--- src/rtl/correlation_accumulator.sv ---
// Integrates the signed product of two sample streams over windows delimited by the
// rising edge of window_end, and offers each window's result through a valid/ready register.
module correlation_accumulator #(
  parameter int SAMPLE_WIDTH = 8,
  parameter int RESOLUTION   = 64
) (
  input  logic                    clk,
  input  logic                    reset,
  input  logic                    enable,
  input  logic [SAMPLE_WIDTH-1:0] sample_a,
  input  logic [SAMPLE_WIDTH-1:0] sample_b,
  input  logic                    sample_valid,
  input  logic                    window_end,
  output logic [RESOLUTION-1:0]   corr_out,
  output logic [RESOLUTION-1:0]   count_out,
  output logic                    saturated_out,
  output logic                    out_valid,
  input  logic                    out_ready,
  output logic                    dropped
);

  localparam int PW = 2 * SAMPLE_WIDTH;

  typedef enum logic [0:0] {
    IDLE = 1'b0,
    RUN  = 1'b1
  } state_t;

  state_t                  state_reg;
  logic [RESOLUTION-1:0]   acc_reg;
  logic [RESOLUTION-1:0]   count_reg;
  logic                    sat_reg;
  logic                    window_end_q;

  logic signed [PW-1:0]    a_ext;
  logic signed [PW-1:0]    b_ext;
  logic signed [PW-1:0]    product;
  logic [RESOLUTION-1:0]   product_ext;
  logic [RESOLUTION-1:0]   addend;
  logic [RESOLUTION:0]     sum_wide;
  logic                    sum_overflow;
  logic [RESOLUTION-1:0]   sum_sat;
  logic                    count_inc;
  logic [RESOLUTION-1:0]   count_next;
  logic                    win_edge;
  logic                    transfer;
  logic                    load_ok;

  localparam logic [RESOLUTION-1:0] ACC_MAX = {1'b0, {(RESOLUTION-1){1'b1}}};
  localparam logic [RESOLUTION-1:0] ACC_MIN = {1'b1, {(RESOLUTION-1){1'b0}}};

  // Operands are widened first so the multiply yields the full-width signed product.
  assign a_ext   = {{SAMPLE_WIDTH{sample_a[SAMPLE_WIDTH-1]}}, sample_a};
  assign b_ext   = {{SAMPLE_WIDTH{sample_b[SAMPLE_WIDTH-1]}}, sample_b};
  assign product = a_ext * b_ext;

  generate
    if (RESOLUTION > PW) begin : g_ext
      assign product_ext = {{(RESOLUTION-PW){product[PW-1]}}, product};
    end else begin : g_noext
      assign product_ext = product;
    end
  endgenerate

  assign addend = sample_valid ? product_ext : '0;

  // One guard bit catches two's-complement overflow; clip to the signed range.
  assign sum_wide     = {acc_reg[RESOLUTION-1], acc_reg} + {addend[RESOLUTION-1], addend};
  assign sum_overflow = sum_wide[RESOLUTION] ^ sum_wide[RESOLUTION-1];
  assign sum_sat      = sum_overflow ? (sum_wide[RESOLUTION] ? ACC_MIN : ACC_MAX)
                                     : sum_wide[RESOLUTION-1:0];

  assign count_inc  = sample_valid & ~(&count_reg);
  assign count_next = count_reg + {{(RESOLUTION-1){1'b0}}, count_inc};

  assign win_edge = window_end & ~window_end_q;
  assign transfer = out_valid & out_ready;
  assign load_ok  = ~out_valid | out_ready;

  always_ff @(posedge clk) begin
    if (!reset) begin
      state_reg     <= IDLE;
      acc_reg       <= '0;
      count_reg     <= '0;
      sat_reg       <= 1'b0;
      window_end_q  <= 1'b0;
      corr_out      <= '0;
      count_out     <= '0;
      saturated_out <= 1'b0;
      out_valid     <= 1'b0;
      dropped       <= 1'b0;
    end else begin
      window_end_q <= window_end;

      // A load below overrides this clear when both happen in one cycle.
      if (transfer) begin
        out_valid <= 1'b0;
      end

      case (state_reg)
        IDLE: begin
          acc_reg   <= '0;
          count_reg <= '0;
          sat_reg   <= 1'b0;
          if (enable) begin
            state_reg <= RUN;
          end
        end

        RUN: begin
          if (!enable) begin
            state_reg <= IDLE;
            acc_reg   <= '0;
            count_reg <= '0;
            sat_reg   <= 1'b0;
          end else if (win_edge) begin
            acc_reg   <= '0;
            count_reg <= '0;
            sat_reg   <= 1'b0;
            if (load_ok) begin
              corr_out      <= sum_sat;
              count_out     <= count_next;
              saturated_out <= sat_reg | sum_overflow;
              out_valid     <= 1'b1;
            end else begin
              dropped <= 1'b1;
            end
          end else begin
            acc_reg   <= sum_sat;
            count_reg <= count_next;
            sat_reg   <= sat_reg | sum_overflow;
          end
        end

        default: begin
          state_reg <= IDLE;
        end
      endcase
    end
  end

endmodule

--- config.mk ---
export PLATFORM = asap7
export DESIGN_NAME = correlation_accumulator
export DESIGN_NICKNAME = d
export VERILOG_FILES = /design/src/rtl/correlation_accumulator.sv
export SDC_FILE = /design/constraint.sdc
export NUM_CORES = 1
export LEC_CHECK = 0
export BUFFER_PORTS_ARGS = -buffer_cell BUFx2_ASAP7_75t_R
export CAP_MARGIN = 20
export CORE_MARGIN = 1
export CORE_UTILIZATION = 45
export CORNER = BC
export CTS_BUF_LIST = BUFx4_ASAP7_75t_R
export DETAILED_ROUTE_END_ITERATION = 8
export PLACE_DENSITY = 0.68
export REMOVE_ABC_BUFFERS = 1
export SLEW_MARGIN = 20
export SYNTH_ARGS = -nofsm -noshare
export SYNTH_HDL_FRONTEND = slang
export SYNTH_SLANG_ARGS = --single-unit
--- constraint.sdc ---
# times in ps, capacitances in fF
create_clock -name clk -period 2980 [get_ports clk]
set_clock_uncertainty 15 [all_clocks]
set_input_delay 894 -clock clk [delete_from_list [all_inputs] [get_ports clk]]
set_output_delay 894 -clock clk [all_outputs]
set_load 5 [all_outputs]
### After elaboration in Yosys (flattened, before gate mapping)

Index checks and enable logic that the tools add are counted.

| storage, ports and cells | value |
|---|---|
| logic and storage cells | 45 |
| flip-flop bits (word level) | 262 |
| output and inout port bits | 131 |
| bits of input ports | 22 |

| operators by class | value |
|---|---|
| multiply operators | 1 |
| bitwise operators | 11 |
| $add $sub $neg | 2 |
| multiplexer cells | 18 |
| reduce and logical (&&, ||, !) cells | 3 |

Operators with widths:

| operator | number |
|---|---|
| two-way mux 64 bit | 7 |
| case mux 64 bit (2 select lines) | 2 |
| adder 64 x 64 -> 65 bit | 1 |
| adder 64 x 1 -> 64 bit | 1 |
| AND reduction 64 bit | 1 |
| multiplier 8 x 8 -> 16 bit | 1 |
| two-way mux 1 bit | 8 |
| AND reduction 4 bit | 2 |
| inverter 1 bit | 5 |
| AND 1 bit | 3 |
| bitwise OR 1 bit | 2 |
| case mux 1 bit (2 select lines) | 1 |
| bitwise XOR 1 bit | 1 |

### Logic depth before layout (Yosys ltp)

Gate-level depths: netlist (run 1).

| logic depth | value |
|---|---|
| depth in word-level cells | 8 |
| depth in mapped cells | 36 |
| gate-level depth less buffers | 31 |

### Least setup slack after synthesis (run 1)

OpenSTA, ideal clock, no wires.

| timing | value |
|---|---|
| path kind | input to register |
| from | in sample_b[1] |
| to | reg corr_out[53] |
| arrival time | 1662.5 ps |
| library setup time | 15.2 ps |
| slack | 1287.3 ps |
| data required time | 2949.8 ps |
| stages | 31 |
| path buffers | 5 |
| path through | BUFx3 > BUFx2 > NAND2x1 > XNOR2x2 > FAx1 > XOR2x2 > FAx1 > FAx1 > FAx1 > NOR2x1 > NAND2x1 > AND2x2 > NAND2x1 > AOI22x1 > AND4x1 > AOI211x1 > OA21x2 > OR4x1 > AOI221x1 > AO221x1 > AO32x1 > AO21x1 > OA211x2 > AO21x1 > FAx1 > BUFx2 > XOR2x2 > BUFx2 > BUFx2 > AND3x1 > OA31x2 |

| on the way | value |
|---|---|
| cells in the longest elaborated chain, start to end | 5 |
| elaborated cells on any way between the ends | 6 |
| classes of those cells | 1 x add/sub; 1 x mul; 3 x mux; 1 x bitwise |

RTL lines:

| item | line | RTL |
|---|---|---|
| start, declared | 11 | `input logic [SAMPLE_WIDTH-1:0] sample_b,` |
| multiplier 8 x 8 -> 16 bit (*) | 55 | `assign product = a_ext * b_ext;` |
| two-way mux 64 bit (*) | 65 | `assign addend = sample_valid ? product_ext : '0;` |
| adder 64 x 64 -> 65 bit (*) | 68 | `assign sum_wide = {acc_reg[RESOLUTION-1], acc_reg} + {addend[RESOLUTION-1], addend};` |
| two-way mux 64 bit / bitwise XOR 1 bit (equally long branches) | 70, 69 |  |
| two-way mux 64 bit (*) | 70 | `assign sum_sat = sum_overflow ? (sum_wide[RESOLUTION] ? ACC_MIN : ACC_MAX)` |
| end signal, assigned | 121 | `corr_out <= sum_sat;` |
| end, declared | 14 | `output logic [RESOLUTION-1:0] corr_out,` |

Every way passes the cells marked *; elsewhere a longest branch is shown, timed or not.
A chain may end at the register's enable or synchronous reset.

### Final worst setup path (run 1)

| timing | value |
|---|---|
| from | in sample_b[0] |
| to | reg corr_out[50] |

The elaborated chain is that of the path after synthesis.

==> out/results.txt, run 1 <==
The transition time at the pin with the least slew margin was 275 ps; the cell count after synthesis was 2224. Row generation in the floorplan step produced 91 rows. The routed design has 5.86 mm of wire.

The class of the tightest hold or removal check is reg2reg. The maximum root-to-sink buffer count was 3. The HPWL after detailed placement came out at 4.28 mm.

After the first detailed-routing iteration, the DRC count stood at 446. The synthesized design devotes to its leading area cell type 27.8% of total area. Adding up every negative setup slack in the final design gives 0 ps.

Summed over all instances, the cell type with the most area after synthesis is DFFHQNx1_ASAP7_75t_R. The tools report the peak supply drop as 698 uV. In the routed design, unresolved DRC markers number 0.

The average via count per standard cell is 7.86, and the global router's overall resource usage is 9.75%. The total via count in the routed design was 19600. Entering global routing, the biggest net connects 135 pins. The leakage component of the power is 202 nW, and the setup slack of the worst register-to-register path is 2246 ps. The remaining antenna violation count after routing was 0; the multi-input gate area in the final layout was 175 sq um.

Summed over all layers, the global routing overflow is 0. The chip height came out at 26.7 um. Share of layout cells above drive strength 1: 44.2%. The first global-routing pass estimated 9.15 mm of wire. The final critical-path required period was 2029 ps. The horizontal extent of the die works out to 26.7 um. Cell at the slowest stage of the critical path: FAx1_ASAP7_75t_R. Buffers inserted during clock tree synthesis total 45. The final layout net count was 2340. The repair_antennas step left the layout with diodes totalling 0. At the worst endpoint, the arrival time is 2076 ps. The detail-routed net length per standard cell came out at 2.35 um. The die footprint was 714 sq um; the final period utilization was 68.1%.

In this run the number of H-tree levels came out at 2. The worst setup path is captured at a flip-flop. Of all nets on the critical path, the largest fanout is 60. Summing the sequential cell areas from Yosys gives 27.8% of the chip area. The congestion estimate from routability-driven global placement came to 0.631. Pin placement for this block handled 153 I/O pins. The maximum cell stage delay along the critical path was 126 ps; the number of warnings reported in the yosys synthesis log was 1.

The type of the worst setup path was in2reg. The count of pins over their slew limit was 0. After clock tree synthesis, the clock-pin slew on the worst setup and hold paths is 14 ps. The tree is rooted in a BUFx4_ASAP7_75t_R. The initial utilization of the core area, before any placement, comes to 45.3%. For the summed instance area of the synthesized netlist, the log shows 275 sq um. The count of port buffers added during placement is 152, and the final non-filler cell total is 2491. Averaged over all synthesized cells, the footprint is 0.124 sq um. The number of buffers added for setup after CTS is 0, and the number of storage elements in the synthesis netlist is 262. The final hold violation count is 0. After detailed placement, the design holds a cell count of 2409. The power density over the cells came out at 2010 nW/um^2. Max-cap violations in this run came to 0.

For this design, the CTS-stage hold fixing added 0 buffers. TritonCTS built the clock tree. Registers take 76.4 sq um. The filler cells instantiated in the layout total 3115. Count of distinct cell types in the synthesized netlist: 42. In this run the tightest slew margin relative to its limit is 14.0%. The run gives 17700 as the number of global-route vias before repair. Critical path's most frequent cell: FAx1_ASAP7_75t_R.

At the later pin of the worst-skew pair, clock insertion delay measures 76 ps. The run finished with clean final reports. The run gives 0.493 GHz as the highest attainable clock frequency.

The total iterations of the first detailed-routing run is 4, and the data required time at the worst endpoint is 3027 ps. Compared with the post-synthesis result, the final layout area differs by 4.72%. Core area: 606 sq um. The post-cts gate resize count came out at 0.

The tools report the number of failing setup endpoints in the final timing report as 0. By area the synthesized netlist is led by DFFHQNx1_ASAP7_75t_R (28%), XNOR2x2_ASAP7_75t_R (8.4%), AND2x2_ASAP7_75t_R (7.4%), OA211x2_ASAP7_75t_R (5.6%), NAND2x1_ASAP7_75t_R (4.9%). Setup repair after global routing left no endpoint under its margin. STA classifies the critical path startpoint as a primary input.

CTS saw 262 sinks.
stage by stage:
step	power [W]	hold WS (ps)	utilization, %	instance area [sq um]	setup WS (ps)
2_1_floorplan	0.000446	28.7	-	263	778
3_3_place_gp	0.000473	29.9	46.2	280	922
3_5_place_dp	0.000476	30.4	46.2	280	897
4_1_cts	0.000579	31.3	47.5	288	978
5_1_grt	0.000598	32.2	47.5	288	925
6_report	0.000580	31.2	47.5	288	951
cell usage in the layout, fill, tap and decap left out, types with 3 or more instances in the layout:
master,count
OA21x2_ASAP7_75t_R,111
AND4x1_ASAP7_75t_R,70
OR2x2_ASAP7_75t_R,46
XOR2x2_ASAP7_75t_R,54
AND3x1_ASAP7_75t_R,49
AO221x1_ASAP7_75t_R,9
AOI221x1_ASAP7_75t_R,3
NOR2x1_ASAP7_75t_R,66
OA31x2_ASAP7_75t_R,17
AO31x2_ASAP7_75t_R,7
OA22x2_ASAP7_75t_R,5
OR3x1_ASAP7_75t_R,59
AO21x1_ASAP7_75t_R,105
AND2x2_ASAP7_75t_R,231
BUFx2_ASAP7_75t_R,152
NAND3x1_ASAP7_75t_R,8
AO32x1_ASAP7_75t_R,8
BUFx4_ASAP7_75t_R,65
FAx1_ASAP7_75t_R,44
NOR3x1_ASAP7_75t_R,14
AOI21x1_ASAP7_75t_R,40
INVx1_ASAP7_75t_R,248
DFFHQNx1_ASAP7_75t_R,262
AND5x1_ASAP7_75t_R,15
BUFx3_ASAP7_75t_R,7
NAND2x1_ASAP7_75t_R,155
AOI211x1_ASAP7_75t_R,5
OR4x1_ASAP7_75t_R,45
INVx2_ASAP7_75t_R,14
AOI22x1_ASAP7_75t_R,5
OA211x2_ASAP7_75t_R,131
OAI21x1_ASAP7_75t_R,46
AO22x1_ASAP7_75t_R,9
XNOR2x2_ASAP7_75t_R,144
OR5x1_ASAP7_75t_R,19
MAJx2_ASAP7_75t_R,25
XNOR2x1_ASAP7_75t_R,3
kinds of logic after synthesis:
logic type      share of synthesized area, %
compound gates                          21.2
xor+xnor                                11.7
fa+ha+maj                               4.46
buf+inv                                 8.37
flops                                   27.8
simple gates                            26.4
worst max-delay path, delay by kind of cell:
kind,cells,cell delay [ps]
AO/OA/AOI/OAI,11,292
buffers and inverters,4,148
XOR/XNOR,2,110
AND/OR/NAND/NOR,7,164
adder cells (fa/ha/maj),7,401
synth_stat cells (all sizes together):
cell type	count
DFFHQN	262
INV	249
AND2	231
BUF	158
NAND2	157
XNOR2	147
OA211	131
OA21	111
AO21	105
AND4	70
NOR2	66
OR3	59
XOR2	54
AND3	49
OAI21	46
OR2	46
OR4	45
FA	44
AOI21	40
MAJ	25
OR5	19
OA31	17
AND5	15
NOR3	14
AO221	10
AO22	9
AO32	8
NAND3	8
AO31	7
AOI211	5
AOI22	5
OA22	5
AOI221	3
OA222	2
OAI22	2
per-layer routing:
| metal | vias to the layer above | routed length [um] | track usage, % |
|---|---|---|---|
| M1 | 7528 | - | - |
| M2 | 10800 | 2410 | 25.0 |
| M3 | 1077 | 2710 | 18.5 |
| M4 | 156 | 577 | 2.25 |
| M5 | 2 | 161 | 2.04 |
| M6 | 0 | 0 | 0 |
| M7 | - | 0 | 0 |
layout make-up:
| cell class | count | share of cell area (%) |
|---|---|---|
| clock inverter | 17 | 0.385 |
| timing repair buffer | 161 | 4.16 |
| inverter | 249 | 3.80 |
| clock buffer | 65 | 2.31 |
| sequential | 262 | 26.5 |
| multi-input combinational | 1555 | 61.0 |
| tap | 182 | 1.84 |
power by group:
group	switching, W	internal [W]
registers	0.00000463	0.000139
clock network	0.0000519	0.0000535
logic	0.000171	0.000159
total	0.000228	0.000352
path summary, 6_finish.rpt:
kind / start / end / cells after the start
setup / recovery: sample_b[0] / corr_out[50]$_SDFFE_PN0P_ / 31
hold / removal: sat_reg$_SDFF_PN0_ / sat_reg$_SDFF_PN0_ / 2
setup reg to reg: acc_reg[3]$_SDFF_PP0_ / corr_out[50]$_SDFFE_PN0P_ / 22
hold reg to reg: sat_reg$_SDFF_PN0_ / sat_reg$_SDFF_PN0_ / 2
(Power assumes the default switching activity.)
==> run 2, diff against run 1 <==
- clock period: 2980 -> 1902 ps (I/O delays scaled with it)
==> out/results.txt, run 2 (synthesis gave the netlist of run 1 again) <==
The die is 26.7 um tall. The library cell used as clock root buffer is BUFx4_ASAP7_75t_R. The final critical-path required period is 1607 ps, and the M3 routed wirelength is 2.70 mm. Global routing used 9.68% of the available tracks. Count of pins over their slew limit: 0. The clock transition time at the flip-flop clock pins of the worst setup and hold paths was 13 ps.

The tools report the number of global-route vias before repair as 17700. The biggest fanout along the worst timing path was 92. The run gives 45 as the TritonCTS buffer count. After detailed routing, the average wire length per cell comes to 2.34 um. The tools report the diode insertion count for antenna repair as 0. Static timing analysis puts the maximum clock frequency at 0.622 GHz.

Post-CTS repair changed the size of 0 cells. Die footprint: 714 sq um. The later pin in the worst-skew pair is clocked with a latency of 76 ps. The share of layout cells above drive strength 1 works out to 44.2%. Entering global routing, the biggest net connects 93 pins. The total area inside the core boundary comes to 606 sq um.

The tools report the routability-driven placement congestion ratio as 0.613. STA puts the critical path data required time at 1957 ps. TritonCTS built the clock tree. The horizontal extent of the die was 26.7 um. The logs give 18.6% for the M3 usage and 3 for the maximum root-to-sink buffer count.

In the routed layout, each cell is associated on average with a via count of 7.85. Transition time at the pin with the least slew margin: 195 ps. The number of placed I/O pins was 153. The first global-routing pass estimated 9.07 mm of wire.

The first detailed-routing pass took 7 iterations. IR analysis of the VDD net gives a maximum drop of 1530 uV. The relative slew slack was 39.0%. In the global route stage, M2 resource usage came out at 24.2%.

The layer flagged by global routing as most heavily used is M2. The total number of H-tree levels was 2; the detailed-route wire length was 5.83 mm. For the number of clock sinks seen by CTS, the log shows 262. Setup violations remaining at the end of the flow were counted as 0. Once placement finished, the instance area stood at 281 sq um. The count of port buffers added during placement was 152. The power density over the cells is 3140 nW/um^2. Setup repair after global routing left no endpoint under its margin. The logs give 0 for the number of design rule violations left after detail routing and 2.38 mm for the wire length on M2. The run gives 1662 ps as the arrival time of data at the critical path endpoint. The post-synthesis to final-layout area growth is 4.97%. In this run the post-CTS setup repair buffer count came out at 0.

The remaining antenna violation count after routing came out at 0. The finished cells cover 288 sq um. For this block, the via count after detailed routing is 19600.

The M4 wire length was 583 um. For the standard-cell row count, the log shows 91. Final hold violation count: 0. The path class of the tightest hold or removal check is reg2reg. Max-cap violations in this run came to 0. The cell at the slowest stage of the critical path is FAx1_ASAP7_75t_R. The maximum cell stage delay along the critical path was 121 ps; the leakage component of the power was 204 nW.

The initial utilization of the core area, before any placement, comes to 45.3%. The library cells used most frequently in the layout, excluding fill and tap cells, are DFFHQNx1_ASAP7_75t_R (262), INVx1_ASAP7_75t_R (248), AND2x2_ASAP7_75t_R (231), NAND2x1_ASAP7_75t_R (155), BUFx2_ASAP7_75t_R (152). For this run, global-route usage on M4 was measured as 2.42%.

Detailed router's first-iteration violation count: 340. The final layout net count came out at 2346. STA classifies the critical path startpoint as a primary input. The HPWL after detailed placement is 4.28 mm.

The run finished with clean final reports. Leading cell type in the layout, fill and taps excluded: DFFHQNx1_ASAP7_75t_R. The utilization after layout came out at 47.6%. Hold repair after CTS inserted 0 buffers. The final period utilization works out to 84.5%. The type of the worst setup path was in2reg. The global route total overflow is 0, and the summed negative setup slack over all endpoints is 0 ps.

STA classifies the critical path endpoint as a flip-flop.
-- run 2: cell types whose count changed in the layout (fill, tap and decap cells not counted), sizes merged --
cell	before	now
INV	266	261
BUF	226	232
-- run 2: final cells by class --
type                       instances  area (sq um)
fill                            3049           318
multi-input combinational       1555           175
sequential                       262          76.4
timing repair buffer             167          12.9
inverter                         249          10.9
clock buffer                      65          6.63
tap                              182          5.31
clock inverter                    12         0.816
-- run 2: metrics by stage --
step	total power (W)	hold WS, ps	cells	setup slack, ps
after floorplan	0.000699	28.7	2066	23.6
final	0.000905	30.3	2492	295
after global routing	0.000934	32.6	2492	274
after detailed placement	0.000745	29.9	2415	238
after global placement	0.000741	30.2	2411	257
after CTS	0.000904	30.6	2492	322
-- run 2: power by group --
group | switching, W | total, W | internal, W | leakage, nW
Combinational | 0.000270 | 0.000518 | 0.000247 | 155
Sequential | 0.00000724 | 0.000224 | 0.000217 | 43.1
Clock | 0.0000797 | 0.000163 | 0.0000830 | 5.47
Total | 0.000357 | 0.000905 | 0.000548 | 204
-- run 2: metal layers --
| layer | vias to the layer above | part of all wire [%] |
|---|---|---|
| M7 | - | 0 |
| M4 | 172 | 10 |
| M6 | 0 | 0 |
| M2 | 10800 | 41 |
| M1 | 7537 | - |
| M3 | 1090 | 46 |
| M5 | 2 | 2.8 |
-- run 2: worst max-delay path: cells and delay by family --
family          cells  cell delay [ps]
simple gates        8              197
xor+xnor            2               93
fa+ha+maj           7              396
buf+inv             3               92
compound gates     10              239
-- run 2: final timing paths --
kind | startpoint | endpoint | slack (ps) | cells after the start
max | sample_b[0] | corr_out[61]$_SDFFE_PN0P_ | 295 | 30
min | sat_reg$_SDFF_PN0_ | sat_reg$_SDFF_PN0_ | 30 | 2
max reg2reg | acc_reg[3]$_SDFF_PP0_ | corr_out[61]$_SDFFE_PN0P_ | 1169 | 22
min reg2reg | sat_reg$_SDFF_PN0_ | sat_reg$_SDFF_PN0_ | 30 | 2
==> run 3, diff against run 2 <==
- ABC_AREA: default -> 1
- clock period: 1902 -> 1500 ps (I/O delays scaled with it)
==> out/results.txt, run 3 <==
The diode insertion count for antenna repair is 0, and the maximum root-to-sink buffer count is 3. The tools report the final layout net count as 2560. The detail-routed net length per standard cell is 2.06 um. In this run the static leakage power is 192 nW.

The endpoint of the worst-slack reg-to-reg timing path was corr_out[58]$_SDFFE_PN0P_. The cell area that synthesis handed to floorplanning was 277 sq um. Clock tree synthesis found a total of 262 sinks. In the routed design, unresolved DRC markers number 0.

Setup slack on the critical path of the routed design comes to 161 ps. Setup violations remaining at the end of the flow were counted as 0. The slowest stage of the critical path belongs to the cell INVx1_ASAP7_75t_R. The post-synthesis area per instance was 0.117 sq um; the number of storage elements in the synthesis netlist was 262.

Summing the areas of all compound-gate instances in the mapped netlist gives 24.9% of the synthesized area. The placed instances occupy a cell area of 286 sq um. The average via count per standard cell was 6.99.

The routed design uses 2.74 mm of M3 wire. The synthesized-area fraction occupied by and/or/nand/nor cells is 22.8%, and the total buffers and inverters traversed by the critical path is 6. The detailed router's first-iteration violation count is 287, and the number of global-route vias before repair is 17800. TritonCTS built the clock tree.

The number of hold buffers added after CTS was 0. At the end of routability-driven placement, the weighted congestion stood at 0.610. Of the synthesized area, sequential elements account for 27.6%. The tree is rooted in a BUFx4_ASAP7_75t_R. In the global route stage, overall resource usage came out at 9.30%.

The worst path uses 89.3% of the clock period. The run gives 2376 as the cell count after synthesis. STA classifies the critical path startpoint as a primary input.

The global route total overflow came out at 0. The run gives 4 as the total iterations of the first detailed-routing run. The tools report the endpoint kind of the worst setup timing path as a flip-flop. Timing analysis after detailed placement gives a worst setup slack of 98.9 ps.

The biggest fanout along the worst timing path is 31. At the pin with the least slew margin, the transition time is 258 ps. The worst register-to-register path has a depth of 25.

Setup slack on the worst reg-to-reg path comes out at 915 ps. The xor and xnor area share after synthesis works out to 11.2%. By instance count, the leading cell after synthesis is INVx1_ASAP7_75t_R. The detailed-route wire length is 5.58 mm, and the count of distinct cell types in the synthesized netlist is 41. The share of layout cells above drive strength 1 came out at 27.3%. The final critical-path required period is 1339 ps. The number of clock buffers added by TritonCTS is 47. Leading cell type in the layout, fill and taps excluded: INVx1_ASAP7_75t_R.

The arrival time of data at the critical path endpoint is 1385 ps. In this design, the stage delay of the slowest critical-path cell is 81 ps. Among cell families on the critical path, the largest total delay comes from simple AND/OR/NAND/NOR gates. The tools report the M4 wire length as 425 um.

In this run the number of H-tree levels came out at 2. After synthesis, the largest family of logic cells by area is compound AO/OA/AOI/OAI gates. The class of the tightest hold or removal check was reg2reg. Number of warnings reported in the yosys synthesis log: 1. The remaining antenna violation count after routing came out at 0. The run finished with clean final reports. Max-cap violations in this run came to 0. Final hold violation count: 0.

Post-CTS timing repair inserted 0 buffers for setup. Reg-to-reg critical path startpoint: acc_reg[0]$_SDFF_PP0_. The most used flip-flop cell after synthesis is DFFHQNx1_ASAP7_75t_R. In this run the vertical extent of the chip is 26.8 um. DFFHQNx1_ASAP7_75t_R takes more of the synthesized area than any other cell.

The core region is 608 sq um. The number of cells traversed by the worst hold path was 1; the clock network latency to the later pin of the worst-skew pair was 78 ps. The data required time at the worst endpoint is 1546 ps, and the pin count of the biggest net entering global routing is 129.

Sorting the synthesized cells by area gives the leading types as DFFHQNx1_ASAP7_75t_R (28%), AOI21x1_ASAP7_75t_R (11%), NOR2x1_ASAP7_75t_R (8.6%), XOR2x2_ASAP7_75t_R (8.0%), AO21x1_ASAP7_75t_R (7.2%). The tools report the summed negative setup slack over all endpoints as 0 ps. Power density over the cells: 3480 nW/um^2. After detailed routing, the wire length on M2 is 2.30 mm. The die covers 719 sq um. Detailed placement finished with a half-perimeter wire length of 4.32 mm. The post-cts gate resize count is 0. The clock transition time at the flip-flop clock pins of the worst setup and hold paths works out to 12 ps. The overall power of the completed layout is 0.00102 W. Of all flip-flops after synthesis, the portion carrying an async set or reset was 0%.

The run gives 91 as the standard-cell row count. The tools report the endpoint of the worst hold-timing path as corr_out[1]$_SDFFE_PN0P_. The worst setup path is of the in2reg kind. The horizontal extent of the die is 26.8 um, and the count of port buffers added during placement is 152. In the layout the commonest cells are INVx1_ASAP7_75t_R (418), NOR2x1_ASAP7_75t_R (273), DFFHQNx1_ASAP7_75t_R (262), AOI21x1_ASAP7_75t_R (252), AO21x1_ASAP7_75t_R (227). The area growth from synthesis to layout is 6.38%. The run gives 45.6% as the initial core utilization. The count of pins over their slew limit was 0.

The first global-routing pass estimated 8.95 mm of wire. In this run the tightest slew margin relative to its limit is 19.4%. Based on the critical path, the design can be clocked at up to 0.747 GHz. The top cell type's share of synthesized area works out to 27.6%. Ranked by instance count, the synthesized netlist is headed by INVx1_ASAP7_75t_R (420), NOR2x1_ASAP7_75t_R (273), DFFHQNx1_ASAP7_75t_R (262), AOI21x1_ASAP7_75t_R (252), AO21x1_ASAP7_75t_R (227). The area of all placed cells without fillers is 295 sq um. The tools report the launch point of the worst hold path as corr_out[1]$_SDFFE_PN0P_. The worst-case IR drop observed on VDD is 1070 uV. Setup repair after global routing left no endpoint under its margin.

The adder-cell area share of the yosys netlist is 3.53%, and the number of placed I/O pins is 153. The final route contains 18900 vias. Across all hold checks on the routed design, the worst slack comes to 21.9 ps.
-- run 3: cell types whose count changed after synthesis, sizes merged, moves of 42 or more --
| cell | delta |
|---|---|
| OA211 | -130 |
| OAI21 | +42 |
| OR3 | -58 |
| XNOR2 | -105 |
| XOR2 | +95 |
| INV | +188 |
| AND2 | -121 |
| NOR2 | +218 |
| AO21 | +123 |
| BUF | -62 |
| AOI21 | +212 |
| AND4 | -63 |
-- run 3: worst max-delay path by stage --
stage / from / endpoint / slack (ps) / cells after the start
6_report: sample_b[3] / acc_reg[0]$_SDFF_PP0_ / 161 / 37
5_1_grt: sample_b[3] / corr_out[58]$_SDFFE_PN0P_ / 126 / 37
4_1_cts: sample_b[3] / corr_out[0]$_SDFFE_PN0P_ / 176 / 37
3_5_place_dp: sample_b[3] / corr_out[0]$_SDFFE_PN0P_ / 99 / 37
3_3_place_gp: sample_b[7] / corr_out[0]$_SDFFE_PN0P_ / 113 / 40
2_1_floorplan: sample_b[7] / acc_reg[0]$_SDFF_PP0_ / -9 / 37
-- run 3: cell families (layout without fill, tap and decap cells) --
family,count (synthesis),count (layout)
buffers and inverters,533,680
xor gates and xnor gates,191,191
DFF,262,262
AOI/OAI and AO/OA,659,659
and+or+nand+nor,681,681
adders and majority gates,50,50
-- run 3: metal layers --
metal / part of all wire [%] / GRT usage [%]
M3: 49 / 19.0
M5: 2.1 / 1.57
M7: 0 / 0
M4: 7.6 / 1.99
M6: 0 / 0
M2: 41 / 22.5
-- run 3: layout make-up --
type | instances | area (sq um)
Fill cell | 3204 | 313
Multi-Input combinational cell | 1581 | 173
Sequential cell | 262 | 76.4
Inverter | 437 | 19.4
Timing Repair Buffer | 165 | 12.9
Clock buffer | 62 | 6.33
Tap cell | 182 | 5.31
Clock inverter | 16 | 1.22
-- run 3: where the power goes --
group          switching (W)  internal [W]
Sequential        0.00000491      0.000275
Combinational       0.000310      0.000232
Clock               0.000102      0.000101
Total               0.000417      0.000608
-- run 3: through the flow --
step / util, % / std cells
detailed placement: 47.1 / 2625
floorplan: - / 2280
global route: 48.5 / 2705
global placement: 47.1 / 2625
CTS: 48.4 / 2703
finish: 48.5 / 2705
-- run 3: worst reg2reg max path, stage delays in order (launching register included) --
cell and delay, ps:
DFFHQNx1_ASAP7_75t_R 37, INVx1_ASAP7_75t_R 11, AND2x2_ASAP7_75t_R 20, OA21x2_ASAP7_75t_R 18
AO21x1_ASAP7_75t_R 18, NAND2x1_ASAP7_75t_R 10, NAND2x1_ASAP7_75t_R 7, AO21x1_ASAP7_75t_R 20
AOI21x1_ASAP7_75t_R 14, OAI21x1_ASAP7_75t_R 12, AOI21x1_ASAP7_75t_R 15, OAI21x1_ASAP7_75t_R 16
NAND2x1_ASAP7_75t_R 18, AOI21x1_ASAP7_75t_R 14, AOI21x1_ASAP7_75t_R 13, NAND2x1_ASAP7_75t_R 12
AOI21x1_ASAP7_75t_R 15, INVx1_ASAP7_75t_R 12, AO21x1_ASAP7_75t_R 20, FAx1_ASAP7_75t_R 50
AND2x2_ASAP7_75t_R 25, NOR2x1_ASAP7_75t_R 31, INVx1_ASAP7_75t_R 81, AOI21x1_ASAP7_75t_R 36
AOI21x1_ASAP7_75t_R 17, AOI21x1_ASAP7_75t_R 12
